$ cat src/rtl/sm83_bus_arb.sv
// Bus arbiter between the sm83 CPU and one DMA/debug requester.
// Ownership is decided once per slot at the ncyc strobe. The CPU has priority, and a starving DMA request can force a CPU hold.
module sm83_bus_arb #(
    parameter int MAX_WAIT = 4,
    parameter bit HOLD_EN  = 1'b1
) (
    input  logic        clk,
    input  logic        nreset,
    input  logic        ncyc,
    input  logic        phi,
    input  logic [15:0] cpu_adr,
    input  logic [7:0]  cpu_dout,
    input  logic        cpu_rd,
    input  logic        cpu_wr,
    output logic        cpu_hold,
    input  logic        dma_req,
    input  logic        dma_we,
    input  logic [15:0] dma_adr,
    input  logic [7:0]  dma_wdata,
    output logic        dma_ack,
    output logic [7:0]  dma_rdata,
    output logic [15:0] mem_adr,
    output logic [7:0]  mem_wdata,
    output logic        mem_rd,
    output logic        mem_wr,
    input  logic [7:0]  mem_rdata,
    output logic        grant_dma,
    output logic [1:0]  dbg_state
);

    localparam logic [1:0] S_IDLE = 2'd0;
    localparam logic [1:0] S_CPU  = 2'd1;
    localparam logic [1:0] S_DMA  = 2'd2;
    localparam logic [1:0] S_HOLD = 2'd3;

    localparam logic [3:0] STARVE_MAX = 4'(MAX_WAIT);

    logic [1:0] state, state_nxt;
    logic [3:0] starve, starve_nxt;
    logic       req_ok;
    logic       cpu_busy;
    logic       unused_phi;

    // phi is informational only; sequencing is driven purely by ncyc.
    assign unused_phi = phi;

    // A request is consumed only if the slot now ending was not DMA,
    // so back-to-back requests interleave with at least one other slot.
    assign req_ok   = dma_req && (state != S_DMA);
    assign cpu_busy = cpu_rd | cpu_wr;

    always_comb begin
        state_nxt = S_IDLE;
        if (state == S_HOLD) begin
            state_nxt = req_ok ? S_DMA : S_IDLE;
        end else if (cpu_busy) begin
            if (req_ok && HOLD_EN && (starve == STARVE_MAX))
                state_nxt = S_HOLD;
            else
                state_nxt = S_CPU;
        end else if (req_ok) begin
            state_nxt = S_DMA;
        end
    end

    always_comb begin
        starve_nxt = starve;
        if ((state_nxt == S_DMA) || !dma_req)
            starve_nxt = 4'd0;
        else if (req_ok && ((state_nxt == S_CPU) || (state_nxt == S_HOLD)))
            starve_nxt = (starve == STARVE_MAX) ? starve : starve + 4'd1;
    end

    always_ff @(posedge clk or negedge nreset) begin
        if (!nreset) begin
            state     <= S_IDLE;
            starve    <= 4'd0;
            cpu_hold  <= 1'b0;
            dma_ack   <= 1'b0;
            dma_rdata <= 8'h00;
        end else begin
            dma_ack <= 1'b0;
            if (ncyc) begin
                state    <= state_nxt;
                starve   <= starve_nxt;
                cpu_hold <= (state_nxt == S_HOLD);
                // Completion of a DMA slot: capture read data, pulse ack.
                if (state == S_DMA) begin
                    dma_ack <= 1'b1;
                    if (!dma_we)
                        dma_rdata <= mem_rdata;
                end
            end
        end
    end

    always_comb begin
        if (state == S_DMA) begin
            mem_adr   = dma_adr;
            mem_wdata = dma_wdata;
            mem_rd    = ~dma_we;
            mem_wr    = dma_we;
        end else begin
            mem_adr   = cpu_adr;
            mem_wdata = cpu_dout;
            mem_rd    = cpu_rd;
            mem_wr    = cpu_wr;
        end
    end

    assign grant_dma = (state == S_DMA);
    assign dbg_state = state;

endmodule
$ cat config.mk
export PLATFORM = ihp-sg13g2
export DESIGN_NAME = sm83_bus_arb
export DESIGN_NICKNAME = d
export VERILOG_FILES = /design/src/rtl/sm83_bus_arb.sv
export SDC_FILE = /design/constraint.sdc
export NUM_CORES = 1
export LEC_CHECK = 0
export BUFFER_PORTS_ARGS = -buffer_cell sg13g2_buf_2
export CAP_MARGIN = 20
export CELL_PAD_IN_SITES_DETAIL_PLACEMENT = 0
export CELL_PAD_IN_SITES_GLOBAL_PLACEMENT = 2
export CORE_ASPECT_RATIO = 0.9
export CORE_MARGIN = 25
export CORE_UTILIZATION = 22
export DETAILED_ROUTE_END_ITERATION = 7
export GPL_ROUTABILITY_DRIVEN = 0
export PLACE_DENSITY = 0.88
export SLEW_MARGIN = 20
export SYNTH_ARGS = -nofsm -noshare
export SYNTH_HDL_FRONTEND = slang
export SYNTH_SLANG_ARGS = --single-unit
$ cat constraint.sdc
create_clock -name clk -period 1.3 [get_ports clk]
set_input_delay 0.39 -clock clk [delete_from_list [all_inputs] [get_ports clk]]
set_output_delay 0.39 -clock clk [all_outputs]
set_load 0.02 [all_outputs]
$ cat ihp-sg13g2_excerpts/config.mk
# Some lines of ihp-sg13g2/config.mk
# The design's config.mk overrides what is set with ?=.
export DONT_USE_CELLS += \
sg13g2_lgcp_1 \
sg13g2_sighold \
sg13g2_slgcp_1 \
sg13g2_dfrbp_2
export CORE_MARGIN ?= 17.5
export PLACE_DENSITY ?= 0.65
export MIN_ROUTING_LAYER    ?= Metal2
export MAX_ROUTING_LAYER    ?= Metal5
$ cat ihp-sg13g2_excerpts/tech.lef
# Some lines of ihp-sg13g2/lef/sg13g2_tech.lef
LAYER Metal2
  TYPE ROUTING ;
  DIRECTION VERTICAL ;
  PITCH 0.48 ;
  WIDTH 0.20 ;
END Metal2
LAYER Metal3
  TYPE ROUTING ;
  DIRECTION HORIZONTAL ;
  PITCH 0.42 ;
  WIDTH 0.20 ;
END Metal3
LAYER Metal4
  TYPE ROUTING ;
  DIRECTION VERTICAL ;
  PITCH 0.48 ;
  WIDTH 0.20 ;
END Metal4
LAYER Metal5
  TYPE ROUTING ;
  DIRECTION HORIZONTAL ;
  PITCH 0.42 ;
  WIDTH 0.20 ;
END Metal5
# Some lines of ihp-sg13g2/lef/sg13g2_stdcell.lef
SITE CoreSite
  CLASS CORE ;
  SIZE 0.48 BY 3.78 ;
END CoreSite
$ cat ihp-sg13g2_excerpts/setRC.tcl
# Some lines of ihp-sg13g2/setRC.tcl
# Resistance in kohm and capacitance in pF, per um of wire. Final timing uses extracted values instead.
set_layer_rc -layer Metal2 -resistance 2.53519E-03 -capacitance 1.69121E-04
set_layer_rc -layer Metal3 -resistance 1.54329E-03 -capacitance 1.82832E-04
set_layer_rc -layer Metal4 -resistance 6.31424E-04 -capacitance 1.66454E-04
set_layer_rc -layer Metal5 -resistance 6.84051E-04 -capacitance 8.57431E-05
set_wire_rc -signal -resistance 2.07259E-03 -capacitance 1.73072E-04
set_wire_rc -clock -resistance 2.48603E-03 -capacitance 1.44812E-04
$ cat ihp-sg13g2_excerpts/cells.lib
/* Parts of the Liberty data used for synthesis and timing (excerpt, values as in the source). It
   holds, for a selection of cell families, the type with the most total area after synthesis of the
   first run. Some cells of the worst setup path after synthesis of the first run are included. Some
   of that path's arcs have their delay table, with only the index points near the path's slews and
   loads. Of an arc's conditions, only those that set its delay on the path are kept. The other
   tables are samples, cut to their first index points. Other cells, attributes and tables are
   omitted. */
/* ihp-sg13g2/lib/sg13g2_stdcell_typ_1p20V_25C.lib */
library (sg13g2_stdcell_typ_1p20V_25C) {
  delay_model : table_lookup;
  capacitive_load_unit (1,pf);
  leakage_power_unit : "1pW";
  time_unit : "1ns";
  voltage_unit : "1V";
  nom_temperature : 25;
  nom_voltage : 1.2;
  operating_conditions (sg13g2_stdcell_typ_1p20V_25C) {
    process : 1;
    temperature : 25;
    voltage : 1.2;
  }
  lu_table_template (TIMING_DELAY_7x7ds1) {
    variable_1 : input_net_transition;
    variable_2 : total_output_net_capacitance;
  }
  power_lut_template (passive_POWER_7x1ds1) {
    variable_1 : input_transition_time;
  }
  cell (sg13g2_buf_2) {
    area : 9.072;
    pin (X) {
      direction : "output";
      function : "A";
      timing () {
        related_pin : "A";
        timing_sense : positive_unate;
        timing_type : combinational;
        cell_rise (TIMING_DELAY_7x7ds1) {
          index_1 ("0.0186, 0.0966");
          index_2 ("0.001, 0.0468");
          values ( \
            "0.0560683, 0.126202", \
            "0.0935084, 0.164723" \
          );
        }
      }
    }
    pin (A) {
      direction : "input";
      capacitance : 0.00261926;
    }
  }
  cell (sg13g2_buf_4) {
    area : 14.5152;
    pin (X) {
      direction : "output";
      function : "A";
      timing () {
        related_pin : "A";
        timing_sense : positive_unate;
        timing_type : combinational;
        cell_rise (TIMING_DELAY_7x7ds1) {
          index_1 ("0.0966, 0.174, 0.3294");
          index_2 ("0.001, 0.0936");
          values ( \
            "0.112562, 0.189354", \
            "0.142069, 0.221334", \
            "0.186016, 0.270647" \
          );
        }
      }
    }
    pin (A) {
      direction : "input";
      capacitance : 0.00370215;
    }
  }
  cell (sg13g2_dfrbpq_1) {
    area : 48.9888;
    cell_leakage_power : 510.516;
    pin (Q) {
      direction : "output";
      function : "IQ";
      timing () {
        related_pin : "CLK";
        timing_sense : non_unate;
        timing_type : rising_edge;
        cell_rise (TIMING_DELAY_7x7ds1) {
          index_1 ("0.0186, 0.0966");
          index_2 ("0.0234, 0.039");
          values ( \
            "0.221556, 0.264872", \
            "0.259702, 0.303134" \
          );
        }
      }
    }
    pin (CLK) {
      direction : "input";
      capacitance : 0.00276968;
      internal_power () {
        rise_power (passive_POWER_7x1ds1) {
          index_1 ("0.0186, 0.0966, 0.174");
          values ( \
            "0.0110468, 0.0106605, 0.0106869" \
          );
        }
      }
    }
    pin (D) {
      direction : "input";
      capacitance : 0.00141962;
    }
    pin (RESET_B) {
      direction : "input";
      capacitance : 0.00508666;
    }
    ff (IQ,IQN) {
      clear : "RESET_B'";
      clocked_on : "CLK";
      next_state : "D";
    }
  }
  cell (sg13g2_mux2_1) {
    area : 18.144;
    cell_leakage_power : 246.339;
    pin (X) {
      direction : "output";
      function : "(!S*A0)+(S*A1)";
      timing () {
        related_pin : "S";
        timing_sense : negative_unate;
        timing_type : combinational;
        when : "(A0 * !A1)";
        cell_fall (TIMING_DELAY_7x7ds1) {
          index_1 ("0.0186, 0.0966");
          index_2 ("0.001, 0.0234, 0.039");
          values ( \
            "0.138607, 0.204684, 0.240811", \
            "0.171992, 0.237997, 0.274246" \
          );
        }
      }
    }
    pin (A0) {
      direction : "input";
      capacitance : 0.00278055;
    }
    pin (A1) {
      direction : "input";
      capacitance : 0.00288461;
    }
    pin (S) {
      direction : "input";
      capacitance : 0.00505031;
    }
  }
  cell (sg13g2_nand2b_2) {
    area : 14.5152;
    pin (Y) {
      direction : "output";
      function : "!(!A_N*B)";
      timing () {
        related_pin : "A_N";
        timing_sense : positive_unate;
        timing_type : combinational;
        cell_rise (TIMING_DELAY_7x7ds1) {
          index_1 ("0.0966, 0.174, 0.3294");
          index_2 ("0.001, 0.0468");
          values ( \
            "0.107314, 0.176272", \
            "0.133942, 0.204032", \
            "0.172589, 0.24539" \
          );
        }
      }
    }
    pin (A_N) {
      direction : "input";
      capacitance : 0.00219968;
    }
    pin (B) {
      direction : "input";
      capacitance : 0.00561566;
    }
  }
  cell (sg13g2_nor3_1) {
    area : 9.072;
    cell_leakage_power : 95.0841;
    pin (Y) {
      direction : "output";
      function : "!(A+B+C)";
    }
    pin (A) {
      direction : "input";
      capacitance : 0.00301098;
    }
    pin (B) {
      direction : "input";
      capacitance : 0.00302226;
    }
    pin (C) {
      direction : "input";
      capacitance : 0.00289876;
    }
  }
  cell (sg13g2_o21ai_1) {
    area : 9.072;
    cell_leakage_power : 126.64;
    pin (Y) {
      direction : "output";
      function : "!((A1+A2)*B1)";
    }
    pin (A1) {
      direction : "input";
      capacitance : 0.00337155;
    }
    pin (A2) {
      direction : "input";
      capacitance : 0.0033406;
    }
    pin (B1) {
      direction : "input";
      capacitance : 0.00320963;
    }
  }
}
# ---- Word-level counts from Yosys, hierarchy flattened
# Cells that the tools add are included.
dict set report classes {
  add_sub_neg 1
  eq_ne 8
  mux 13
  n_bitwise 2
  n_reduce_logical 9
}
# op count
set ops {}
lappend ops {{$mux 16} 1}
lappend ops {{$mux 4} 3}
lappend ops {{$eq 2x2->1 const B} 4}
lappend ops {{$mux 2} 4}
lappend ops {{$mux 8} 1}
lappend ops {{$reduce_and 3->1} 2}
lappend ops {{$add 4x1->4 const B} 1}
lappend ops {{$eq 4x3->1 const B} 1}
lappend ops {{$mux 1} 4}
lappend ops {{$logic_and 1x1->1} 3}
lappend ops {{$eq 2x1->1 const B} 1}
lappend ops {{$logic_or 1x1->1} 2}
lappend ops {{$ne 2x1->1 const B} 1}
lappend ops {{$ne 2x2->1 const B} 1}
lappend ops {{$reduce_bool 2->1} 1}
lappend ops {{$logic_not 1->1} 1}
lappend ops {{$not 1->1} 1}
lappend ops {{$or 1x1->1} 1}
dict set report totals {
  reg_bits 16
  out_inout_bits 39
}

# ---- Logic depth before layout (Yosys ltp)
# Gate-level depths: netlist of the first run.
dict set report depth {
  ltp_word 11
  depth_mapped 5
  depth_no_buf 4
}

# ---- Worst setup path before layout of the first run
# OpenSTA, ideal clock, no wires.
dict set report synth_path {
  kind {register -> output}
  start {reg state[0], in the netlist dbg_state[0]}
  end {out mem_adr[11]}
  t_arrival_ps 901
  required_ps 910
  path_slack_ps 9
  path_stages_with_launch 5
  path_cell_list {dfrbpq_1 -> nand2b_2 -> buf_2 -> buf_4 -> mux2_1}
}
dict set report synth_via {
  elab_chain_cells 2
}
# item line
set synth_lines {}
lappend synth_lines {{start: declaration} 38} ;# logic [1:0] state, state_nxt;
lappend synth_lines {{start signal: assignment} 84} ;# state <= state_nxt;
lappend synth_lines {{$eq 2x2->1} 98} ;# if (state == S_DMA) begin
lappend synth_lines {{$mux 16} 98}
lappend synth_lines {{end: declaration} 22} ;# output logic [15:0] mem_adr,
# No other way between the ends.

# ---- Final worst setup path of the first run
# Same ends and word-level chain as after synthesis.

# ---- Cells and area after synthesis of the first run, for the excerpt's cell types
# cell_type count total_area_um2
set synth_cell_usage {}
lappend synth_cell_usage {dfrbpq_1 16 783.8}
lappend synth_cell_usage {mux2_1 34 616.9}
lappend synth_cell_usage {o21ai_1 6 54.4}
lappend synth_cell_usage {nor3_1 5 45.4}
lappend synth_cell_usage {buf_4 3 43.5}
lappend synth_cell_usage {nand2b_2 1 14.5}
lappend synth_cell_usage {buf_2 1 9.1}
lappend synth_cell_usage {{other types (17)} 31 286.6}
lappend synth_cell_usage {total 97 1854.3}

# ---- Slew, load and delay along the worst setup path after synthesis of the first run
# OpenSTA, ideal clock, no wires.
dict set report synth_launch {
  kind {register -> output}
  launch_clk_at_ns 0.0000
}
# cell_type pins edge_in_out input_transition_ns output_load_pF arc_delay_ns
set synth_arcs {}
lappend synth_arcs {dfrbpq_1 {CLK -> Q} {rise -> rise} 0.0000 0.0310 0.2335}
lappend synth_arcs {nand2b_2 {A_N -> Y} {rise -> rise} 0.1334 0.0196 0.1482}
lappend synth_arcs {buf_2 {A -> X} {rise -> rise} 0.0679 0.0449 0.1476}
lappend synth_arcs {buf_4 {A -> X} {rise -> rise} 0.1007 0.0510 0.1556}
lappend synth_arcs {mux2_1 {S -> X} {rise -> fall} 0.0686 0.0200 0.2160}
dict set report synth_path_end {
  t_arrival_ns 0.9008
  required_ns 0.9100
  path_slack_ns 0.0092
}

==> results.yml, run 1 <==
outcome:
  status: "complete, no violations"
detailed_routing:
  wl_per_cell_um: 32.9
  firstDrtPassIters: 4
  vias: 1094
  vias_per_cell: 5.11
  wirelength_um: 7040
  antenna_left: 0
  drc: 0
  drt_first_iter_violations: 32
worst_hold_path:
  hp-class: "flop to flop"
  min_delay_path_depth: 1
grt:
  gr-total-overflow: 0
  grt_pass1_vias: 1265
  grt_pass1_wl_um: 9650
  antenna_found_initial: 0
  grt_use_total: 0.0453
  grt_max_degree: 9
floorplanning:
  core_area_um2: 7980
  io_pins: 103
  die_width_um: 147
  die-area_um2: 20100
  initial_utilization: 0.232
  rows: 22
  die_h_um: 137
  tap_cells: 0
final_layout:
  finish.instance_area_um2: 3160
  fin_util: 0.396
  drive_above_1_share: 0.556
  areaGrowthSynthToFinish_pct: 70.6
  fin_cells: 214
  fillers: 492
  most-common-layout-cells: "buf_2, mux2_1, buf_8, dfrbpq_1, buf_1"
  nets: 280
  final_common_cell: "buf_2"
  n_antenna_cell: 0
critical_path:
  crit_path_end_kind: "output port"
  cp_max_fo: 8
  cp_slowest_stage_delay_ns: 0.19
  cp-start-kind: "flop"
  critPathKind: "flop to output port"
  path_cells: "nand2b_2 > buf_8 > buf_8 > mux2_1 > buf_8"
  cp.arrival_ns: 0.91
  cp.required_ns: 0.91
  r2r_cells: 5
  crit_top_cell: "buf_8"
  cp_slowest_cell: "dfrbpq_2"
timing:
  finalSetupViolCount: 0
  max_clock_freq_mhz: 769
  finalClockSkew_ns: 0.00384
  setup_ws_ns: 0.000385
  slew_headroom: 0.899
  grt_setup_unrepaired: "true"
  tightest_slew_ns: 0.254
  slew_viol_final: 0
  min_period_over_period: 1.00
  final-hold-violation-count: 0
  fanout_violations: 0
  fin_crit_ns: 1.30
clock_network:
  h-tree-depth: 2
  clock-root-buffer: "buf_4"
  clk_latency_ns: 0.18
  clk_pin_slew_ns: 0.04
  cts_max_path_buffers: 2
  cts_buffers: 5
  clock-sinks: 16
  cts_tree: "built"
placed_design:
  place_area_um2: 2810
  dp_slack_ns: 0.0577
  dpl.cell_count: 207
  numPortBuffers: 101
  dpl.hpwl_um: 6040
power:
  peakVddDrop_mv: 5.51
  powerDensity_nw_per_um2: 609
  leakage_nw: 330
logic_synthesis:
  synth_area_um2: 1850
  synth-seq-cells: 16
  synth_cell_types: 24
  ys_warn_count: 1
  avgSynthCellArea_um2: 19.1
  seq_area_frac_synth: 0.423
  syn-instance-count: 97
  syn-num-nets: 161
job:
  max_cap_viol_count: 0
## sequential cells by signal (all words and copies together), names as in the netlist
signal,count
dma_rdata,8
starve,4
dbg_state,2
cpu_hold,1
dma_ack,1
## metrics by stage
stage / hold WS, ns / TNS (ns) / power (mW)
global placement: 0.284 / 0 / 1.59
global route: 0.326 / -0.805 / 2.02
floorplan: 0.289 / 0 / 1.29
detailed placement: 0.301 / 0 / 1.59
finish: 0.309 / 0 / 1.93
CTS: 0.314 / -0.480 / 1.86
## power breakdown
part | switching [mW] | internal [mW]
clock network | 0.110 | 0.141
logic | 0.344 | 0.395
registers | 0.0540 | 0.883
total | 0.508 | 1.42
## cell families (layout without fill, tap and decap cells)
family	after synthesis	in the layout	synth area share
simple gates	25	25	0.130
flops	16	16	0.423
buf+inv	10	127	0.0489
mux	34	34	0.333
compound gates	12	12	0.0655
## critical path, delay by kind of cell, from the launching register on
| kind | cells | cell delay [ns] |
|---|---|---|
| DFF | 1 | 0.19 |
| and+or+nand+nor | 1 | 0.11 |
| buffers and inverters | 3 | 0.27 |
| muxes | 1 | 0.16 |
## cells in the mapped netlist, drive strengths merged
cell type	count	area (µm²)
mux2	34	617
dfrbpq	16	784
inv	6	38.1
nor3	6	61.7
o21ai	6	54.4
buf	4	52.6
nor2	4	29.0
a21o	3	38.1
nand2b	3	32.7
nand3	3	27.2
a21oi	2	18.1
nand2	2	14.5
a22oi	1	10.8
and2	1	9.07
and4	1	14.5
nand4	1	10.9
nor2b	1	9.07
nor4	1	10.9
or2	1	9.07
or3	1	12.7
## worst paths after layout
path | start | slack, ns | endpoint
worst max-delay path | dbg_state[0]$_DFFE_PN0P_ | 0.0004 | mem_adr[11]
worst min-delay path | starve[3]$_DFFE_PN0P_ | 0.31 | starve[3]$_DFFE_PN0P_
worst max register to register | dbg_state[1]$_DFFE_PN0P_ | 0.16 | starve[0]$_DFFE_PN0P_
worst min register to register | starve[3]$_DFFE_PN0P_ | 0.31 | starve[3]$_DFFE_PN0P_
max in group asynchronous | nreset | 0.62 | dma_rdata[1]$_DFFE_PN0P_
min in group asynchronous | nreset | 0.44 | dbg_state[1]$_DFFE_PN0P_
## layer usage
metal / GRT usage / wire length [µm]
Metal2: 0.0726 / 2550
Metal3: 0.104 / 4500
Metal4: 0 / 0
Metal5: 0 / 0
## what timing repair did
item                                    4_1_cts  5_1_grt
endpoints found under the setup margin       25       26
hold buffers                                  0        0
pin swaps                                     0        0
gates cloned                                  0        0
setup buffers                                 1        1
gates resized for setup                       6       21
## final cells by class
| class | instances | area, µm² | area share |
|---|---|---|---|
| clock buffer | 5 | 72.6 | 0.0229 |
| timing repair buffer | 116 | 1290 | 0.407 |
| sequential | 16 | 786 | 0.248 |
| inverter | 6 | 39.9 | 0.0126 |
| multi-input combinational | 71 | 980 | 0.310 |
Power figures use the tool's default switching activity.
==> run 2, diff against run 1 <==
--- a/config.mk
+++ b/config.mk
@@ -5,7 +5,7 @@
 export SDC_FILE = /design/constraint.sdc
 export NUM_CORES = 1
 export LEC_CHECK = 0
-export BUFFER_PORTS_ARGS = -buffer_cell sg13g2_buf_2
+export BUFFER_PORTS_ARGS = -buffer_cell sg13g2_buf_1
 export CAP_MARGIN = 20
 export CELL_PAD_IN_SITES_DETAIL_PLACEMENT = 0
 export CELL_PAD_IN_SITES_GLOBAL_PLACEMENT = 2
==> run 2 against run 1 <==
  * Power is 2.6% lower
  * Largest cell class unchanged
  * Final cell count is the same
  * Critical path depth stayed put
  * Largest power group unchanged
  * Highest routed layer is now Metal4
  * Clock power is essentially flat
  * Combinational power is 6.2% lower
==> results.yml, run 2 (synthesis gave the netlist of run 1 again) <==
critical_path:
  cp.arrival_ns: 0.90
  r2r_cells: 5
  path_cells: "nand2b_2 > buf_8 > buf_16 > mux2_1 > buf_8"
  worst-r2r-setup-slack_ns: 0.19
  cp_slowest_cell: "dfrbpq_2"
  cp-start-kind: "flop"
  cp_slowest_stage_delay_ns: 0.18
  critical-path-top-delay-family: "buffers and inverters"
  cp.required_ns: 0.91
  crit_path_end_kind: "output port"
  critPathKind: "flop to output port"
  timing.rr.start: "dbg_state[1]$_DFFE_PN0P_"
  r2r-end: "starve[0]$_DFFE_PN0P_"
  worst-path-buf-inv: 3
  cp_max_fo: 8
  crit_top_cell: "buf_8"
placed_design:
  numPortBuffers: 101
  dp_slack_ns: 0.0677
  dpl.hpwl_um: 5820
clock_network:
  cts_tree: "built"
  cts_buffers: 5
  clock-root-buffer: "buf_4"
  clk_pin_slew_ns: 0.03
  postCtsHoldBufs: 0
  clock-sinks: 16
  clk_latency_ns: 0.18
  h-tree-depth: 2
  cts_max_path_buffers: 2
timing:
  final-hold-violation-count: 0
  fanout_violations: 0
  slew_viol_final: 0
  whs_ns: 0.289
  min_period_over_period: 0.994
  grt_setup_unrepaired: "true"
  finalClockSkew_ns: 0.00549
  max_clock_freq_mhz: 774
  setup_ws_ns: 0.00836
  fin_crit_ns: 1.29
  slew_headroom: 0.897
  tightest_slew_ns: 0.258
  finalSetupViolCount: 0
detailed_routing:
  wl_per_cell_um: 31.0
  antenna_left: 0
  drc: 0
  firstDrtPassIters: 4
  vias: 1095
  vias_per_cell: 5.12
  drt_first_iter_violations: 69
  wirelength_um: 6640
job:
  max_cap_viol_count: 0
final_layout:
  drive_above_1_share: 0.201
  n_antenna_cell: 0
  regArea_um2: 786
  multiInputGateArea_um2: 980
  most-common-layout-cells: "buf_1, mux2_1, buf_2, dfrbpq_1, buf_8"
  areaGrowthSynthToFinish_pct: 64.4
  regMostFlops: "dma_rdata"
  nets: 280
  final_common_cell: "buf_1"
  largest_register_ffs: 8
  fillers: 503
worst_hold_path:
  min_from: "cpu_hold$_DFFE_PN0P_"
  hp-class: "flop to flop"
  min_delay_path_depth: 2
  whs_endpoint: "cpu_hold$_DFFE_PN0P_"
floorplanning:
  die_h_um: 137
  io_pins: 103
  initial_utilization: 0.232
  die_width_um: 147
  die-area_um2: 20100
  tap_cells: 0
  core_area_um2: 7980
  rows: 22
power:
  peakVddDrop_mv: 4.47
  powerDensity_nw_per_um2: 616
  leakage_nw: 332
grt:
  grt_pass1_vias: 1193
  grt_use_total: 0.0430
  antenna_found_initial: 0
  grt_max_degree: 9
  gr-total-overflow: 0
  grt_pass1_wl_um: 9240
outcome:
  status: "complete, no violations"
-- run 2: cell types whose count changed in the layout (fill, tap and decap cells not counted) --
cell	previous run	this run
buf_16	0	3
buf_1	7	83
buf_2	92	19
buf_8	17	11
-- run 2: metal layers --
metal   vias up  wire length [µm]  global-route usage
Metal1      597                 -                   -
Metal2      487              2310              0.0720
Metal3       11              4300              0.0965
Metal4        0                31                   0
Metal5        -                 0                   0
-- run 2: metrics by stage --
step	setup TNS (ns)	instance area (µm²)	util	power (mW)	std cells
CTS	-0.0506	2880	0.361	1.84	214
global route	-0.534	3050	0.382	1.97	214
finish	0	3050	0.382	1.88	214
floorplan	0	1850	-	1.29	97
detailed placement	0	2620	0.329	1.52	205
global placement	0	2620	0.329	1.52	205
-- run 2: worst max-delay path by stage --
stage	start	endpoint	slack (ns)	cells after the start
floorplan	dbg_state[0]$_DFFE_PN0P_	mem_adr[11]	0.009	4
detailed placement	cpu_rd	starve[0]$_DFFE_PN0P_	0.07	5
global placement	cpu_rd	starve[0]$_DFFE_PN0P_	0.06	5
finish	dbg_state[0]$_DFFE_PN0P_	mem_adr[12]	0.008	5
global route	dbg_state[0]$_DFFE_PN0P_	mem_adr[12]	-0.04	5
CTS	dbg_state[0]$_DFFE_PN0P_	mem_adr[15]	-0.009	5
-- run 2: report_power, final --
| group | internal (mW) | switching (mW) |
|---|---|---|
| clock | 0.141 | 0.109 |
| sequential | 0.883 | 0.0502 |
| combinational | 0.353 | 0.341 |
-- run 2: tightest hold or removal path: cells and delay by family, from the launching register on --
| kind | cells | cell delay (ns) |
|---|---|---|
| flops | 1 | 0.17 |
| compound gates | 1 | 0.05 |
| buf+inv | 1 | 0.04 |
-- run 2: repair_timing --
item,in CTS,in global routing
setup endpoints to repair,24,26
setup buffers,4,0
gates resized for setup,35,14
-- run 2: layout make-up --
type,count,share of cell area
inverter,6,0.0131
sequential,16,0.258
clock buffer,5,0.0238
multi-input combinational,71,0.321
timing repair buffer,116,0.384
==> run 3, diff against run 2 <==
--- a/config.mk
+++ b/config.mk
@@ -11,10 +11,10 @@
 export CELL_PAD_IN_SITES_GLOBAL_PLACEMENT = 2
 export CORE_ASPECT_RATIO = 0.9
 export CORE_MARGIN = 25
-export CORE_UTILIZATION = 22
+export CORE_UTILIZATION = 20
 export DETAILED_ROUTE_END_ITERATION = 7
 export GPL_ROUTABILITY_DRIVEN = 0
-export PLACE_DENSITY = 0.88
+export PLACE_DENSITY = 0.85
 export SLEW_MARGIN = 20
 export SYNTH_ARGS = -nofsm -noshare
 export SYNTH_HDL_FRONTEND = slang
==> constraint.sdc (replaced) <==
create_clock -name clk -period 1.1 [get_ports clk]
set_input_delay 0.33 -clock clk [delete_from_list [all_inputs] [get_ports clk]]
set_output_delay 0.33 -clock clk [all_outputs]
set_load 0.02 [all_outputs]
==> run 3 against run 2 <==
  * The flow now finishes with violations (negative setup slack)
  * Utilization up 0.99 points
  * Power up 26%
  * First-iteration DRC count down 23%
  * Final area up 13%
  * Flip-flop and latch count unchanged
  * Global-route usage down 0.16 points
  * Critical path depth unchanged
  * Sequential share of layout area down 2.8 points
  * Setup slack worse by 0.16 ns
  * Clock power up 33%
  * Critical path type unchanged
  * Critical endpoint is now mem_wdata[3]
  * Largest power group unchanged
  * Highest routed layer unchanged
==> results.yml, run 3 (synthesis gave the netlist of run 1 again) <==
outcome:
  status: "finished, violations left"
  violations: "negative setup slack"
clock_network:
  clk_latency_ns: 0.18
  cts_buffers: 5
  h-tree-depth: 2
  clock-root-buffer: "buf_4"
  clock-sinks: 16
  cts_max_path_buffers: 2
  cts_tree: "built"
  clk_pin_slew_ns: 0.04
  postCtsHoldBufs: 0
grt:
  gr-total-overflow: 0
  grt_use_total: 0.0414
  grt_max_degree: 9
  antenna_found_initial: 0
  grt_pass1_vias: 1205
  grt_pass1_wl_um: 9550
critical_path:
  r2r_cells: 6
  cp_max_fo: 7
  cp-start-kind: "flop"
  cp.required_ns: 0.77
  worst-r2r-setup-slack_ns: 0.08
  path_cells: "nand2b_2 > buf_8 > buf_8 > mux2_2 > buf_8"
  critPathKind: "flop to output port"
  cp.arrival_ns: 0.92
  cp_slowest_cell: "dfrbpq_2"
  crit_path_end_kind: "output port"
  cp_slowest_stage_delay_ns: 0.18
  crit_top_cell: "buf_8"
  r2r-end: "starve[3]$_DFFE_PN0P_"
  timing.rr.start: "dbg_state[1]$_DFFE_PN0P_"
detailed_routing:
  wirelength_um: 6730
  firstDrtPassIters: 3
  metal4_length_um: 12
  drc: 0
  wl_metal2_um: 4130
  wl_per_cell_um: 29.6
  antenna_left: 0
  vias_per_cell: 4.99
  drt_first_iter_violations: 53
  metal3_length_um: 2590
  vias: 1133
power:
  powerDensity_nw_per_um2: 690
  leakage_nw: 367
  peakVddDrop_mv: 9.37
final_layout:
  drive_above_1_share: 0.308
  final_common_cell: "buf_1"
  fin_util: 0.392
  finish.instance_area_um2: 3430
  largest_register_ffs: 8
  regMostFlops: "dma_rdata"
  most-common-layout-cells: "buf_1, buf_8, mux2_2, mux2_1, dfrbpq_1"
  nets: 290
  n_antenna_cell: 0
  areaGrowthSynthToFinish_pct: 85.1
floorplanning:
  initial_utilization: 0.212
  core_area_um2: 8760
  die_width_um: 151
  tap_cells: 0
  io_pins: 103
  rows: 23
  die_h_um: 141
  die-area_um2: 21400
timing:
  fin_tns_setup_ns: -3.72
  max_clock_freq_mhz: 800
  tightest_slew_ns: 0.225
  finalClockSkew_ns: 0.00434
  slew_headroom: 0.910
  final-hold-violation-count: 0
  fanout_violations: 0
  fin_crit_ns: 1.25
  finalSetupViolCount: 27
  grt_setup_unrepaired: "true"
  setup_ws_ns: -0.150
  min_period_over_period: 1.14
  slew_viol_final: 0
placed_design:
  place_area_um2: 2800
  dpl.hpwl_um: 5790
  numPortBuffers: 101
worst_hold_path:
  min_from: "cpu_hold$_DFFE_PN0P_"
  hp-class: "flop to flop"
  min_delay_path_depth: 2
  whs_endpoint: "cpu_hold$_DFFE_PN0P_"
job:
  max_cap_viol_count: 0
run 3: how the worst max path moves through the flow:
stage / from / endpoint / slack [ns] / cells past startpoint
after floorplan: dbg_state[0]$_DFFE_PN0P_ / mem_adr[11] / 0.04 / 4
after global placement: dbg_state[0]$_DFFE_PN0P_ / mem_adr[3] / 0.008 / 5
after detailed placement: dbg_state[0]$_DFFE_PN0P_ / mem_adr[8] / -0.005 / 5
after CTS: dbg_state[0]$_DFFE_PN0P_ / mem_adr[10] / -0.16 / 5
after global routing: dbg_state[0]$_DFFE_PN0P_ / mem_rd / -0.22 / 7
final: dbg_state[0]$_DFFE_PN0P_ / mem_wdata[3] / -0.15 / 5
run 3: layout make-up:
class | instances | area (µm²)
multi-input cells | 71 | 1010
repair buffers | 126 | 1490
fillers | 542 | 5330
clock buffers | 8 | 94.3
flip-flops and latches | 16 | 787
inverters | 6 | 43.5
run 3: power breakdown:
group          total (mW)  internal, mW  switching (mW)
combinational       0.930         0.519           0.410
sequential           1.11          1.05          0.0618
clock               0.333         0.197           0.136
run 3: through the flow:
stage          total power, mW  instances  hold slack (ns)  worst slack [ns]
2_1_floorplan             1.55         97            0.289            0.0392
3_3_place_gp              1.85        212            0.283           0.00778
3_5_place_dp              1.86        212            0.285          -0.00470
4_1_cts                   2.37        222            0.297            -0.161
5_1_grt                   2.49        227            0.320            -0.217
6_report                  2.37        227            0.297            -0.150
run 3: critical path: cells and delay by family (launching register included):
| family | cells | cell delay [ns] |
|---|---|---|
| mux | 1 | 0.15 |
| simple gates | 1 | 0.13 |
| buf+inv | 3 | 0.28 |
| flops | 1 | 0.18 |
run 3: timing repair:
item	4_1_cts	5_1_grt
resized for setup	61	2
setup buffers	2	5
endpoints found under the setup margin	27	29
run 3: per-layer routing:
| metal | vias up | share of wire | global-route usage |
|---|---|---|---|
| Metal5 | - | 0 | 0 |
| Metal4 | 0 | 0.0018 | 0 |
| Metal3 | 6 | 0.38 | 0.0576 |
| Metal2 | 504 | 0.61 | 0.116 |
| Metal1 | 623 | - | - |
